===== src/rtl/vga_fb_arbiter.sv =====
// Framebuffer port arbiter: one single-port RAM shared by the VGA scan-out path
// (prefetch FIFO, two pixels per word) and a req/ack drawing engine.
module vga_fb_arbiter #(
    parameter int          FIFO_DEPTH      = 8,
    parameter int          URGENT_LEVEL    = 3,
    parameter int          FRAME_WORDS     = 153600,
    parameter int          ADDR_W          = 18,
    parameter logic [23:0] UNDERFLOW_COLOR = 24'hFF00FF
) (
    input  logic              Clock,
    input  logic              Reset,
    input  logic              frame_start,
    input  logic              blank,
    output logic [23:0]       RGB,
    output logic              underflow,
    input  logic              wr_req,
    input  logic [ADDR_W-1:0] wr_addr,
    input  logic [47:0]       wr_data,
    output logic              wr_ack,
    output logic [ADDR_W-1:0] ram_addr,
    output logic              ram_we,
    output logic [47:0]       ram_wdata,
    input  logic [47:0]       ram_rdata
);
    localparam int PTR_W = $clog2(FIFO_DEPTH);
    localparam int LVL_W = PTR_W + 1;
    localparam logic [LVL_W:0]    PEND_URGENT = (LVL_W+1)'(URGENT_LEVEL);
    localparam logic [LVL_W:0]    PEND_FULL   = (LVL_W+1)'(FIFO_DEPTH);
    localparam logic [ADDR_W:0]   FRAME_END   = (ADDR_W+1)'(FRAME_WORDS);
    localparam logic [ADDR_W-1:0] LAST_ADDR   = ADDR_W'(FRAME_WORDS - 1);

    typedef enum logic [1:0] {
        ST_IDLE  = 2'd0,
        ST_FLUSH = 2'd1,
        ST_FETCH = 2'd2,
        ST_DONE  = 2'd3
    } state_t;

    state_t             r_state, w_state_nxt;
    logic [47:0]        r_fifo [FIFO_DEPTH];
    logic [PTR_W-1:0]   r_wptr, r_rptr;
    logic [LVL_W-1:0]   r_level;
    // r_rd_q1: read address is on the port; r_rd_q2: its data is on ram_rdata
    logic               r_rd_q1, r_rd_q2;
    logic [ADDR_W-1:0]  r_fetch_addr;
    logic               r_sel, r_underflow, r_wr_ack, r_ram_we;
    logic [ADDR_W-1:0]  r_ram_addr;
    logic [47:0]        r_ram_wdata;

    logic [LVL_W:0]     w_pending;
    logic               w_wr_ok, w_wr_go, w_rd_go;
    logic               w_active, w_empty, w_push, w_pop;
    logic [47:0]        w_head;
    logic [23:0]        w_rgb;

    // A request already acked this cycle is the previous one still held high.
    assign w_wr_ok   = wr_req & ~r_wr_ack;
    assign w_pending = {1'b0, r_level} + {{LVL_W{1'b0}}, r_rd_q1} + {{LVL_W{1'b0}}, r_rd_q2};
    assign w_empty   = (r_level == {LVL_W{1'b0}});
    assign w_active  = blank & (r_state != ST_IDLE);
    assign w_head    = r_fifo[r_rptr];
    assign w_pop     = w_active & ~w_empty & r_sel;
    assign w_push    = r_rd_q2 & ~frame_start;

    // Next state and the single port grant for this cycle.
    always_comb begin
        w_state_nxt = r_state;
        w_rd_go     = 1'b0;
        w_wr_go     = 1'b0;
        if (frame_start) begin
            w_state_nxt = ST_FLUSH;
            w_wr_go     = w_wr_ok;
        end else begin
            case (r_state)
                ST_IDLE: w_wr_go = w_wr_ok;
                ST_FLUSH: begin
                    w_wr_go     = w_wr_ok;
                    w_state_nxt = ST_FETCH;
                end
                ST_FETCH: begin
                    if (w_pending < PEND_URGENT) begin
                        w_rd_go = 1'b1;
                    end else if (w_wr_ok) begin
                        w_wr_go = 1'b1;
                    end else if (w_pending < PEND_FULL) begin
                        w_rd_go = 1'b1;
                    end else begin
                        w_rd_go = 1'b0;
                    end
                    if (w_rd_go && (r_fetch_addr == LAST_ADDR)) begin
                        w_state_nxt = ST_DONE;
                    end else begin
                        w_state_nxt = ST_FETCH;
                    end
                end
                ST_DONE: w_wr_go = w_wr_ok;
                default: w_state_nxt = ST_IDLE;
            endcase
        end
    end

    // Pixel mux straight off the FIFO head, no added latency.
    always_comb begin
        w_rgb = 24'h000000;
        if (!w_active) begin
            w_rgb = 24'h000000;
        end else if (w_empty) begin
            w_rgb = UNDERFLOW_COLOR;
        end else if (r_sel) begin
            w_rgb = w_head[47:24];
        end else begin
            w_rgb = w_head[23:0];
        end
    end

    // State, read pipeline flags and fetch address.
    always_ff @(posedge Clock or negedge Reset) begin
        if (!Reset) begin
            r_state      <= ST_IDLE;
            r_rd_q1      <= 1'b0;
            r_rd_q2      <= 1'b0;
            r_fetch_addr <= {ADDR_W{1'b0}};
        end else begin
            r_state <= w_state_nxt;
            r_rd_q1 <= w_rd_go;
            r_rd_q2 <= r_rd_q1 & ~frame_start;
            if (frame_start) begin
                r_fetch_addr <= {ADDR_W{1'b0}};
            end else if (w_rd_go) begin
                r_fetch_addr <= r_fetch_addr + ADDR_W'(1);
            end
        end
    end

    // Registered RAM port and write acknowledge; out-of-frame writes are acked but dropped.
    always_ff @(posedge Clock or negedge Reset) begin
        if (!Reset) begin
            r_ram_addr  <= {ADDR_W{1'b0}};
            r_ram_wdata <= 48'h0;
            r_ram_we    <= 1'b0;
            r_wr_ack    <= 1'b0;
        end else if (w_wr_go) begin
            r_ram_addr  <= wr_addr;
            r_ram_wdata <= wr_data;
            r_ram_we    <= ({1'b0, wr_addr} < FRAME_END);
            r_wr_ack    <= 1'b1;
        end else if (w_rd_go) begin
            r_ram_addr  <= r_fetch_addr;
            r_ram_we    <= 1'b0;
            r_wr_ack    <= 1'b0;
        end else begin
            r_ram_we    <= 1'b0;
            r_wr_ack    <= 1'b0;
        end
    end

    // FIFO bookkeeping, pixel select and sticky underflow; frame_start clears them
    // so the FLUSH cycle already sees an empty FIFO.
    always_ff @(posedge Clock or negedge Reset) begin
        if (!Reset) begin
            r_wptr      <= {PTR_W{1'b0}};
            r_rptr      <= {PTR_W{1'b0}};
            r_level     <= {LVL_W{1'b0}};
            r_sel       <= 1'b0;
            r_underflow <= 1'b0;
        end else if (frame_start) begin
            r_wptr      <= {PTR_W{1'b0}};
            r_rptr      <= {PTR_W{1'b0}};
            r_level     <= {LVL_W{1'b0}};
            r_sel       <= 1'b0;
            r_underflow <= 1'b0;
        end else begin
            if (w_push) r_wptr <= r_wptr + PTR_W'(1);
            if (w_pop)  r_rptr <= r_rptr + PTR_W'(1);
            case ({w_push, w_pop})
                2'b10:   r_level <= r_level + LVL_W'(1);
                2'b01:   r_level <= r_level - LVL_W'(1);
                default: r_level <= r_level;
            endcase
            if (w_active) r_sel <= ~r_sel;
            if (w_active && w_empty) r_underflow <= 1'b1;
        end
    end

    // FIFO storage.
    always_ff @(posedge Clock) begin
        if (w_push) r_fifo[r_wptr] <= ram_rdata;
    end

    assign RGB       = w_rgb;
    assign underflow = r_underflow;
    assign wr_ack    = r_wr_ack;
    assign ram_addr  = r_ram_addr;
    assign ram_we    = r_ram_we;
    assign ram_wdata = r_ram_wdata;
endmodule

===== config.mk =====
export PLATFORM = ihp-sg13g2
export DESIGN_NAME = vga_fb_arbiter
export DESIGN_NICKNAME = d
export VERILOG_FILES = /design/src/rtl/vga_fb_arbiter.sv
export SDC_FILE = /design/constraint.sdc
export NUM_CORES = 1
export LEC_CHECK = 0
export BUFFER_PORTS_ARGS = -buffer_cell sg13g2_buf_1
export CORE_MARGIN = 30
export CORE_UTILIZATION = 45
export CTS_CLUSTER_SIZE = 8
export DETAILED_ROUTE_END_ITERATION = 16
export PLACE_DENSITY = 0.68
export SYNTH_ARGS = -nofsm -noshare
export SYNTH_HDL_FRONTEND = slang
export SYNTH_SLANG_ARGS = --single-unit

===== constraint.sdc =====
create_clock -name Clock -period 1.2 [get_ports Clock]
set_input_delay 0.06 -clock Clock [delete_from_list [all_inputs] [get_ports Clock]]
set_output_delay 0.06 -clock Clock [all_outputs]
set_load 0.01 [all_outputs]

### After elaboration in Yosys (flattened, before gate mapping)

Memories as Yosys holds them, arrays and structs flattened.
Cells that the tools add are included.

* reductions and logical operators: 14
* $add $sub $neg: 7
* equal/unequal tests: 6
* muxes and demuxes: 35
* order comparisons: 3
* bitwise logic cells: 10

Operators by type and width (number)
* $mux 18: 4
* $mux 24: 3
* $mux 1: 19
* $add 18x1->18 const B: 1
* $eq 18x18->1 const B: 1
* $lt 18x18->1 const B: 1
* $reduce_bool 2->1: 7
* $mux 3: 4
* $pmux 4 s2: 1
* $add 3x1->3 const B: 2
* $and 1x1->1: 6
* $eq 2x2->1 const B: 3
* $reduce_bool 3->1: 2
* $add 4x1->5: 1
* $add 5x1->5: 1
* $lt 5x2->1 const B: 1
* $lt 5x4->1 const B: 1
* $add 4x1->4 const B: 1
* $eq 2x1->1 const B: 2
* $logic_not 4->1: 1
* $mux 4: 1
* $not 1->1: 4
* $pmux 2 s2: 1
* $sub 4x1->4 const B: 1
* other kinds (5): 6

* RAM bits: 384
* output and inout port bits: 93
* memories: 1
* bits of input ports: 119
* bits in registers: 102

Memories
* r_fifo: words 8, width 48, read ports 1, clocked after memory_dff 0, wr ports 1, RTL line 40 `logic [47:0] r_fifo [FIFO_DEPTH];`

### Depth between registers and ports, before layout

Gate-level depths: netlist of the first run.

* depth after elaboration: 12
* mapped depth: 9

### Least setup slack after synthesis of the first run

Ideal clock, no wire load.

* path type: reg-to-reg
* start point: register r_fetch_addr[4]
* end point: register r_fetch_addr[11]
* period minus slack after synthesis: 1.170 ns
* path slack: 0.030 ns
* arrival: 1.045 ns
* library setup time: 0.124 ns
* stages on the path, launching flop included: 8
* data required time: 1.076 ns
* cells stage by stage: dfrbpq_1 and4_1 buf_8 and4_1 buf_8 nand4_1 nand3b_1 a21oi_2

* cells in the longest elaborated chain, start to end: 3

RTL lines
* start: declaration: RTL line 45 `logic [ADDR_W-1:0] r_fetch_addr;`
* start signal: assignment: RTL line 122 `r_fetch_addr <= {ADDR_W{1'b0}};`
* start signal: assignment: RTL line 128 `r_fetch_addr <= {ADDR_W{1'b0}};`
* start signal: assignment: RTL line 130 `r_fetch_addr <= r_fetch_addr + ADDR_W'(1);`
* $add 18x1->18: RTL line 130
* $mux 18: RTL line 129 `end else if (w_rd_go) begin`
* $mux 18: RTL line 127 `if (frame_start) begin`

No other way between the ends. The select of a mux whose other input is x is not followed.
A chain may end at the register's enable or synchronous reset.

### Final worst setup path of the first run

* start point: register r_level[2]
* end point: output RGB[20]

* cells in the longest elaborated chain, start to end: 3

RTL lines
* start: declaration: RTL line 42 `logic [LVL_W-1:0] r_level;`
* start signal: assignment: RTL line 163 `r_level <= {LVL_W{1'b0}};`
* start signal: assignment: RTL line 169 `r_level <= {LVL_W{1'b0}};`
* start signal: assignment: RTL line 176 `2'b10: r_level <= r_level + LVL_W'(1);`
* $logic_not 4->1: RTL line 59 `assign w_empty = (r_level == {LVL_W{1'b0}});`
* $mux 24: RTL line 107 `end else if (w_empty) begin`
* $mux 24: RTL line 105 `if (!w_active) begin`
* end: declaration: RTL line 14 `output logic [23:0] RGB,`

No other way between the ends.

==> results.json, run 1 <==
{
  "ios": 212,
  "drive_gt1_frac": 0.143,
  "drv_fanout": 1,
  "regToRegEndpoint": "ram_wdata[37]$_DFFE_PN0P_",
  "slowest_stage": "nor4_2",
  "layout.nets": 2577,
  "finalHoldViolations": 0,
  "clk_pin_slew_ns": 0.02,
  "min_to": "r_fifo[0][24]$_DFFE_PP_",
  "syn_inst": 1575,
  "first_pass_iters": 4,
  "die-area_um2": 132000,
  "die_h_um": 364,
  "post_dp_cell_area_um2": 47000,
  "hpwl_mm": 59.9,
  "fin_ws_ns": -0.328,
  "hold_class": "input pin to register",
  "rr_startpoint": "r_level[2]$_DFFE_PN0P_",
  "gp_congestion": 0.614,
  "grt_overflow_total": 0,
  "root_buffer": "buf_16",
  "worstMarginPinSlew_ns": 0.264,
  "setup-tns-final_ns": -9.82,
  "period_needed_ns": 1.53,
  "slew_headroom": 0.895,
  "violations": "fanout limit, setup timing",
  "viasPerCell": 5.95,
  "numCtsBuffers": 78,
  "startpoint_type": "register",
  "fmax_mhz": 654,
  "whs_path_depth": 2,
  "htreeDepth": 4,
  "critPathArrivalTime_ns": 1.47,
  "cp_slowest_stage_delay_ns": 0.21,
  "ys.flop_type": "dfrbpq_1",
  "yosysWarnings": 1,
  "core_um2": 91700,
  "final.setup_skew_ns": 0.0160,
  "r2r_setup_slack_ns": -0.12,
  "syn_avg_cell_area_um2": 26.4,
  "fin_crit_sh": 1.27,
  "hp-start": "ram_rdata[24]",
  "cap_violations": 0,
  "ir_drop_mv": 11.9,
  "wl_per_cell_um": 33.8,
  "clockBufferDepth": 3,
  "fin_area_um2": 54000,
  "r2r_cells": 8,
  "path_cells": "nor4_2, nand3b_1, buf_8, buf_8, o21ai_1, nor3_1, buf_2, buf_8",
  "die_w_um": 364,
  "yosysMostFrequentCell": "dfrbpq_1",
  "cts_sinks": 486,
  "num_vias": 14625,
  "start_util": 0.453,
  "wl_mm": 83.1,
  "grt_pass1_vias": 16205,
  "io_buffers": 211,
  "powerDensity_nw_per_um2": 755,
  "synthTopCellsByCount": "486 x dfrbpq_1, 459 x mux2_1, 96 x mux4_1",
  "syn_area_um2": 41500,
  "tap_cells": 0,
  "fillers": 4318,
  "power_mw": 40.8,
  "n_antenna_cell": 0,
  "cpMostUsedCell": "buf_8",
  "yosysTopAreaCell": "dfrbpq_1",
  "rsz0062_at_grt": "yes",
  "cts_tree": "done",
  "cp-end-kind": "output port",
  "grt_pass1_wl_mm": 124,
  "antenna_found_initial": 1,
  "syn_to_final_growth_pct": 30.0,
  "drtIter0Drc": 612,
  "drc_errors": 0,
  "cp.required_ns": 1.14,
  "finalSetupViolations": 111,
  "ant_nets": 0,
  "synthTopCellsByArea": "dfrbpq_1 57%, mux2_1 20%, mux4_1 8.8%, buf_8 2.6%, o21ai_1 1.4%",
  "synth_top_area_frac": 0.573,
  "path_class": "register to output port",
  "clock_latency_ns": 0.34,
  "status": "finished, violations left",
  "ys_seq_area_frac": 0.573,
  "synth-seq-cells": 486,
  "row_count": 80,
  "grt_util_all_layers": 0.0808,
  "power_leakage_nw": 2840,
  "final_core_util": 0.589,
  "ys_types": 37,
  "crit_fanout": 6,
  "slew_violations": 0,
  "grt_max_degree": 17
}
==> worst max-delay path by stage <==
stage	to	start	slack (ns)
finish	RGB[20]	r_level[2]$_DFFE_PN0P_	-0.33
global route	RGB[23]	r_level[2]$_DFFE_PN0P_	-0.45
CTS	RGB[23]	r_level[3]$_DFFE_PN0P_	-0.37
detailed placement	RGB[18]	r_level[0]$_DFFE_PN0P_	-0.24
global placement	RGB[18]	r_level[0]$_DFFE_PN0P_	-0.22
floorplan	r_fetch_addr[11]$_DFFE_PN0P_	r_fetch_addr[4]$_DFFE_PN0P_	0.03
==> placed cells by master, fill, tap and decap left out, types with 7 or more instances in the layout <==
cell type and instances:
dfrbpq_1 479, mux2_1 459, tiehi 384, buf_1 289, buf_16 112, dlygate4sd3_1 99
mux4_1 96, buf_8 94, buf_2 65, o21ai_1 62, nor2_1 56, a21oi_1 38
buf_4 25, inv_1 22, a22oi_1 22, nor3_2 16, nand4_1 15, nor2_2 14
and2_1 14, nand2_1 14, nand3b_1 11, nand3_1 8, nor3_1 7, dfrbpq_2 7
==> repair_timing <==
action	4_1_cts	5_1_grt
setup buffers	30	31
hold buffers	98	1
gates resized for setup	81	92
hold endpoints to repair	243	1
setup endpoints to repair	208	369
pin swaps	33	33
==> worst max-delay path, delay by kind of cell (launching register included) <==
kind	cells	cell delay, ns
flip-flops	1	0.18
AND/OR/NAND/NOR	3	0.48
buffers and inverters	4	0.41
AO/OA/AOI/OAI	1	0.08
==> flip-flops by register name, summed over array words and instances (netlist names) <==
name and count:
ram_addr 18, ram_wdata 48, r_level 4, ram_we 1, wr_ack 1, underflow 1
r_rd_q2 1, r_state 2, r_fifo 384, r_fetch_addr 18, r_rptr 3, r_rd_q1 1
r_sel 1, r_wptr 3
==> stage by stage <==
step / setup WS (ns) / hold WS [ns] / instances
after floorplan: 0.0304 / 0.157 / 1958
after global placement: -0.216 / 0.250 / 2236
after detailed placement: -0.239 / 0.252 / 2236
after CTS: -0.370 / 0.000391 / 2437
after global routing: -0.453 / 0.00554 / 2460
final: -0.328 / 0.0379 / 2460
==> cell type report <==
class | instances | area (µm²) | area share
clock buffer | 81 | 3670 | 0.0681
inverter | 23 | 127 | 0.00235
multi-input combinational | 882 | 15300 | 0.283
sequential | 486 | 23800 | 0.441
tie | 384 | 2790 | 0.0516
clock inverter | 1 | 7.26 | 0.000134
timing repair buffer | 603 | 8290 | 0.154
==> per-layer routing <==
layer,global-route usage,vias to the layer above,routed length [µm]
Metal1,-,7576,-
Metal2,0.186,6859,42500
Metal3,0.141,188,39500
Metal4,0.000255,2,967
Metal5,0,-,21
==> cell families after synthesis <==
group / share of synthesized area
xor+xnor: 0.00419
other cells: 0.000175
compound gates: 0.0297
mux: 0.289
buf+inv: 0.0641
flops: 0.573
simple gates: 0.0400
==> power by group <==
part           internal [mW]  switching [mW]
Combinational           1.50            1.26
Clock                   9.80            4.90
Sequential              23.0           0.294
Total                   34.3            6.45
Note: power is estimated with default switching activity, not from simulation.
==> run 2, diff against run 1 <==
--- a/config.mk
+++ b/config.mk
@@ -6,6 +6,7 @@
 export NUM_CORES = 1
 export LEC_CHECK = 0
 export BUFFER_PORTS_ARGS = -buffer_cell sg13g2_buf_1
+export CORE_ASPECT_RATIO = 0.75
 export CORE_MARGIN = 30
 export CORE_UTILIZATION = 45
 export CTS_CLUSTER_SIZE = 8
==> run 2 against run 1 <==
Global-route usage shrank 0.15 points; power barely moved; sequential share of layout area is 0.19 points lower; largest cell class unchanged; non-clock buffer count rose by 16; via count is the same; combinational power about the same; cell count up 0.65%; wire length rose by 1.0%; the run still ends with fanout limit, setup timing unresolved.
==> results.json, run 2 (synthesized netlist as in run 1, its figures left out) <==
{
  "hpwl_mm": 61.3,
  "num_vias": 14625,
  "largest_reg_flops": 384,
  "grt_pass1_wl_mm": 124,
  "fin_crit_sh": 1.27,
  "dp.cells": 2251,
  "fmax_mhz": 656,
  "cts_tree": "done",
  "antenna_found_initial": 0,
  "fin_ws_ns": -0.325,
  "wl_mm": 83.9,
  "drv_fanout": 1,
  "viasPerCell": 5.91,
  "top_register": "r_fifo",
  "ios": 212,
  "clockBufferDepth": 3,
  "layout.nets": 2593,
  "die-area_um2": 133000,
  "fillers": 4286,
  "powerDensity_nw_per_um2": 752,
  "n_antenna_cell": 0,
  "finalSetupViolations": 78,
  "finalNonFillerCells": 2476,
  "htreeDepth": 4,
  "rsz0062_at_grt": "yes",
  "die_w_um": 411,
  "period_needed_ns": 1.52,
  "syn_to_final_growth_pct": 30.5,
  "slew_violations": 0,
  "violations": "fanout limit, setup timing",
  "cap_violations": 0,
  "finalHoldViolations": 0,
  "wl_per_cell_um": 33.9,
  "clk_pin_slew_ns": 0.02,
  "gp_congestion": 0.506,
  "status": "finished, violations left",
  "hold_class": "input pin to register",
  "drive_gt1_frac": 0.156,
  "root_buffer": "buf_16",
  "first_pass_iters": 4,
  "die_h_um": 323,
  "critPathArrivalTime_ns": 1.46,
  "startpoint_type": "register",
  "ir_drop_mv": 8.48,
  "start_util": 0.454,
  "clock_latency_ns": 0.32,
  "drtIter0Drc": 599,
  "grt_max_degree": 17,
  "final_cell_mix": "480 x dfrbpq_1, 458 x mux2_1, 384 x tiehi",
  "power_leakage_nw": 2810,
  "final.setup_skew_ns": 0.00683,
  "numCtsBuffers": 78,
  "cp-end-kind": "output port",
  "cp.required_ns": 1.14,
  "core_um2": 91400,
  "grt_util_all_layers": 0.0793,
  "row_count": 69,
  "final_common_cell": "dfrbpq_1",
  "tap_cells": 0,
  "grt_pass1_vias": 16092,
  "grt_overflow_total": 0,
  "cts_sinks": 486,
  "crit_fanout": 8,
  "drc_errors": 0,
  "io_buffers": 211,
  "worstMarginPinSlew_ns": 0.250,
  "ant_nets": 0,
  "slew_headroom": 0.900,
  "setup-tns-final_ns": -7.36,
  "path_class": "register to output port"
}
run 2: cell count changes in the layout (fill, tap and decap cells not counted), sizes merged:
cell / change
buf: +30
dlygate4sd3: -14
run 2: stage by stage:
stage	hold WS, ns	setup slack, ns	total power, mW	util	instance area (µm²)
after floorplan	0.157	0.0304	25.0	-	44300
after CTS	0.0000115	-0.388	40.8	0.579	52900
after global placement	0.250	-0.206	25.8	0.516	47100
after global routing	0.0140	-0.420	41.7	0.593	54200
final	0.0457	-0.325	40.8	0.593	54200
after detailed placement	0.252	-0.214	25.9	0.516	47100
run 2: repair_timing:
item,in CTS,in global routing
setup buffers,13,52
hold buffers,85,0
pin swaps,18,37
setup endpoints to repair,337,353
gates cloned,0,0
gates resized for setup,100,116
hold endpoints to repair,137,0
run 2: path summary, 6_finish.rpt:
path                                                 from                          end  slack, ns  depth (start not counted)
worst max register to register     r_level[0]$_DFFE_PN0P_  r_fetch_addr[2]$_DFFE_PN0P_      -0.06                          8
max in group asynchronous                           Reset     ram_wdata[9]$_DFFE_PN0P_       0.35                          5
worst min register to register  ram_wdata[32]$_DFFE_PN0P_    ram_wdata[32]$_DFFE_PN0P_       0.31                          1
worst min-delay path                        ram_rdata[38]      r_fifo[3][38]$_DFFE_PP_       0.05                          2
worst max-delay path                r_rptr[0]$_DFFE_PN0P_                      RGB[11]      -0.32                          7
min in group asynchronous                           Reset    ram_wdata[19]$_DFFE_PN0P_       0.38                          3
run 2: report_power, final:
group | internal (mW) | switching [mW]
combinational | 1.50 | 1.25
sequential | 23.0 | 0.291
clock | 9.80 | 4.91
total | 34.3 | 6.45
run 2: worst max-delay path: stages (launching register included):
cell and delay (ns):
dfrbpq_2 0.23, buf_8 0.12, buf_8 0.08, buf_8 0.07, mux4_1 0.20, a21oi_1 0.07, o21ai_1 0.22, buf_2 0.15
run 2: area by class of cell:
type | count | area, µm² | share of cell area
Sequential cell | 486 | 23800 | 0.439
Multi-Input combinational cell | 882 | 15400 | 0.283
Timing Repair Buffer | 619 | 8440 | 0.156
Clock buffer | 81 | 3670 | 0.0678
Tie cell | 384 | 2790 | 0.0514
Inverter | 23 | 129 | 0.00238
Clock inverter | 1 | 7.26 | 0.000134
run 2: per-layer routing:
| layer | vias up | routed length [µm] | GRT usage |
|---|---|---|---|
| Metal5 | - | 0 | 0 |
| Metal4 | 0 | 1450 | 0.000796 |
| Metal3 | 191 | 36200 | 0.129 |
| Metal2 | 6834 | 46300 | 0.195 |
| Metal1 | 7600 | - | - |
==> run 3, diff against run 2 <==
--- a/config.mk
+++ b/config.mk
@@ -5,7 +5,7 @@
 export SDC_FILE = /design/constraint.sdc
 export NUM_CORES = 1
 export LEC_CHECK = 0
-export BUFFER_PORTS_ARGS = -buffer_cell sg13g2_buf_1
+export BUFFER_PORTS_ARGS = -buffer_cell sg13g2_buf_2
 export CORE_ASPECT_RATIO = 0.75
 export CORE_MARGIN = 30
 export CORE_UTILIZATION = 45
==> run 3 against run 2 <==
The run still ends with fanout limit, setup timing unresolved; power increased by 0.71%; global-route usage decreased by 0.071 points; flip-flop and latch count unchanged; non-clock buffer count increased by 25; first-iteration DRC count decreased by 2.2%; cell count increased by 1.1%; via count increased by 0.50%; sequential power about the same; critical path depth unchanged; critical path type unchanged; combinational power increased by 8.7%.
==> results.json, run 3 (synthesized netlist as in run 1, its figures left out) <==
{
  "cp-end-kind": "output port",
  "wl_mm": 83.7,
  "tap_cells": 0,
  "cts_sinks": 486,
  "power_leakage_nw": 2780,
  "slowest_stage": "dfrbpq_2",
  "path_buf_inv": 3,
  "cts_tree": "done",
  "path_cells": "buf_16, buf_8, mux4_1, mux2_1, nor2_2, nor3_2, buf_8",
  "hold_slack_ns": 0.0995,
  "top_register": "r_fifo",
  "first_pass_iters": 4,
  "worstMarginPinSlew_ns": 0.253,
  "final.setup_skew_ns": 0.00690,
  "fin_crit_sh": 1.24,
  "cap_violations": 0,
  "drc_errors": 0,
  "clockBufferDepth": 3,
  "ios": 212,
  "powerDensity_nw_per_um2": 737,
  "grt_overflow_total": 0,
  "layout.nets": 2618,
  "grt_max_degree": 17,
  "critPathArrivalTime_ns": 1.43,
  "hpwl_mm": 61.0,
  "core_um2": 91400,
  "grtUsagemetal3": 0.126,
  "violations": "fanout limit, setup timing",
  "slew_violations": 0,
  "grt_pass1_wl_mm": 123,
  "start_util": 0.454,
  "ant_nets": 0,
  "grt_pass1_vias": 16332,
  "syn_to_final_growth_pct": 34.2,
  "cp_slowest_stage_delay_ns": 0.23,
  "hold_class": "input pin to asynchronous set/reset pin",
  "ir_drop_mv": 13.6,
  "path_delay_family": "multiplexers",
  "final_common_cell": "dfrbpq_1",
  "gp_congestion": 0.506,
  "crit_fanout": 7,
  "grtUsagemetal4": 0.000382,
  "pre_cts_ws_ns": -0.193,
  "grt_util_all_layers": 0.0786,
  "finalSetupViolations": 83,
  "die-area_um2": 133000,
  "antenna_found_initial": 1,
  "power_mw": 41.0,
  "grt-busiest-layer": "Metal2",
  "die_w_um": 411,
  "clock_latency_ns": 0.32,
  "root_buffer": "buf_16",
  "largest_reg_flops": 384,
  "use_metal2": 0.195,
  "fin_ws_ns": -0.291,
  "drive_gt1_frac": 0.234,
  "final_cell_mix": "478 x dfrbpq_1, 457 x mux2_1, 384 x tiehi",
  "startpoint_type": "register",
  "die_h_um": 323,
  "rsz0062_at_grt": "yes",
  "period_needed_ns": 1.49,
  "cp.required_ns": 1.14,
  "rr_startpoint": "r_level[0]$_DFFE_PN0P_",
  "drv_fanout": 1,
  "htreeDepth": 4,
  "numCtsBuffers": 78,
  "status": "finished, violations left",
  "cpMostUsedCell": "buf_8",
  "path_class": "register to output port",
  "fmax_mhz": 671,
  "finalHoldViolations": 0,
  "drtIter0Drc": 586,
  "final_core_util": 0.610,
  "io_buffers": 211,
  "num_vias": 14698,
  "slew_headroom": 0.899,
  "row_count": 69,
  "cp-startpoint": "r_rptr[0]$_DFFE_PN0P_",
  "viasPerCell": 5.87,
  "clk_pin_slew_ns": 0.02,
  "wl_per_cell_um": 33.4
}
[run 3: cell types whose count changed in the layout (fill, tap and decap cells not counted), moves of 3 or more]
| cell | delta |
|---|---|
| a21oi_1 | -3 |
| a21oi_2 | +3 |
| buf_1 | -201 |
| buf_16 | +26 |
| buf_2 | +187 |
| buf_8 | -15 |
| dlygate4sd3_1 | +29 |
| nor3_1 | +3 |
| nor3_2 | -3 |
[run 3: final timing paths]
check	end	slack, ns	cells after the start
max	RGB[17]	-0.29	7
min in group Clock	r_sel$_DFFE_PN0P_	0.16	6
min reg2reg	underflow$_DFFE_PN0P_	0.31	2
min	ram_addr[15]$_DFFE_PN0P_	0.1	2
max in group asynchronous	ram_wdata[14]$_DFFE_PN0P_	0.78	3
max reg2reg	r_fetch_addr[5]$_DFFE_PN0P_	-0.08	8
[run 3: layout make-up]
type                            count  area, µm²
Antenna cell                        1       5.44
Tie cell                          384       2790
Sequential cell                   486      23800
Clock inverter                      1       7.26
Inverter                           23        129
Clock buffer                       81       3670
Fill cell                        4101      35700
Timing Repair Buffer              644       9960
Multi-Input combinational cell    882      15300
[run 3: worst register-to-register path, stage by stage (launching register included)]
cell,delay [ns]
dfrbpq_2,0.19
buf_8,0.08
o21ai_1,0.14
buf_1,0.11
a21oi_2,0.06
o21ai_1,0.17
buf_2,0.18
nand4_1,0.13
a21oi_1,0.10
[run 3: metal layers]
layer	up-vias	routed length, µm
Metal3	166	35300
Metal5	-	25
Metal2	6868	47300
Metal1	7662	-
Metal4	2	1110
[run 3: power by group]
group	internal (mW)	total (mW)	switching, mW
sequential	23.0	23.3	0.304
combinational	1.70	2.99	1.29
clock	9.80	14.7	4.94
total	34.5	41.0	6.53
[run 3: metrics by stage]
stage                     cells  TNS (ns)  instance area, µm²
after floorplan            1958         0               44300
after global placement     2243     -7.79               47400
after detailed placement   2243    -16.81               47400
after CTS                  2469     -8.67               54000
after global routing       2502    -25.70               55700
final                      2502     -7.49               55700
[run 3: timing repair]
| action | CTS | global route |
|---|---|---|
| resized for setup | 99 | 142 |
| cloned | 0 | 0 |
| hold buffers | 114 | 0 |
| setup endpoints to repair | 422 | 314 |
| pin swaps | 40 | 57 |
| setup buffers | 31 | 36 |
| endpoints found under the hold margin | 449 | 0 |
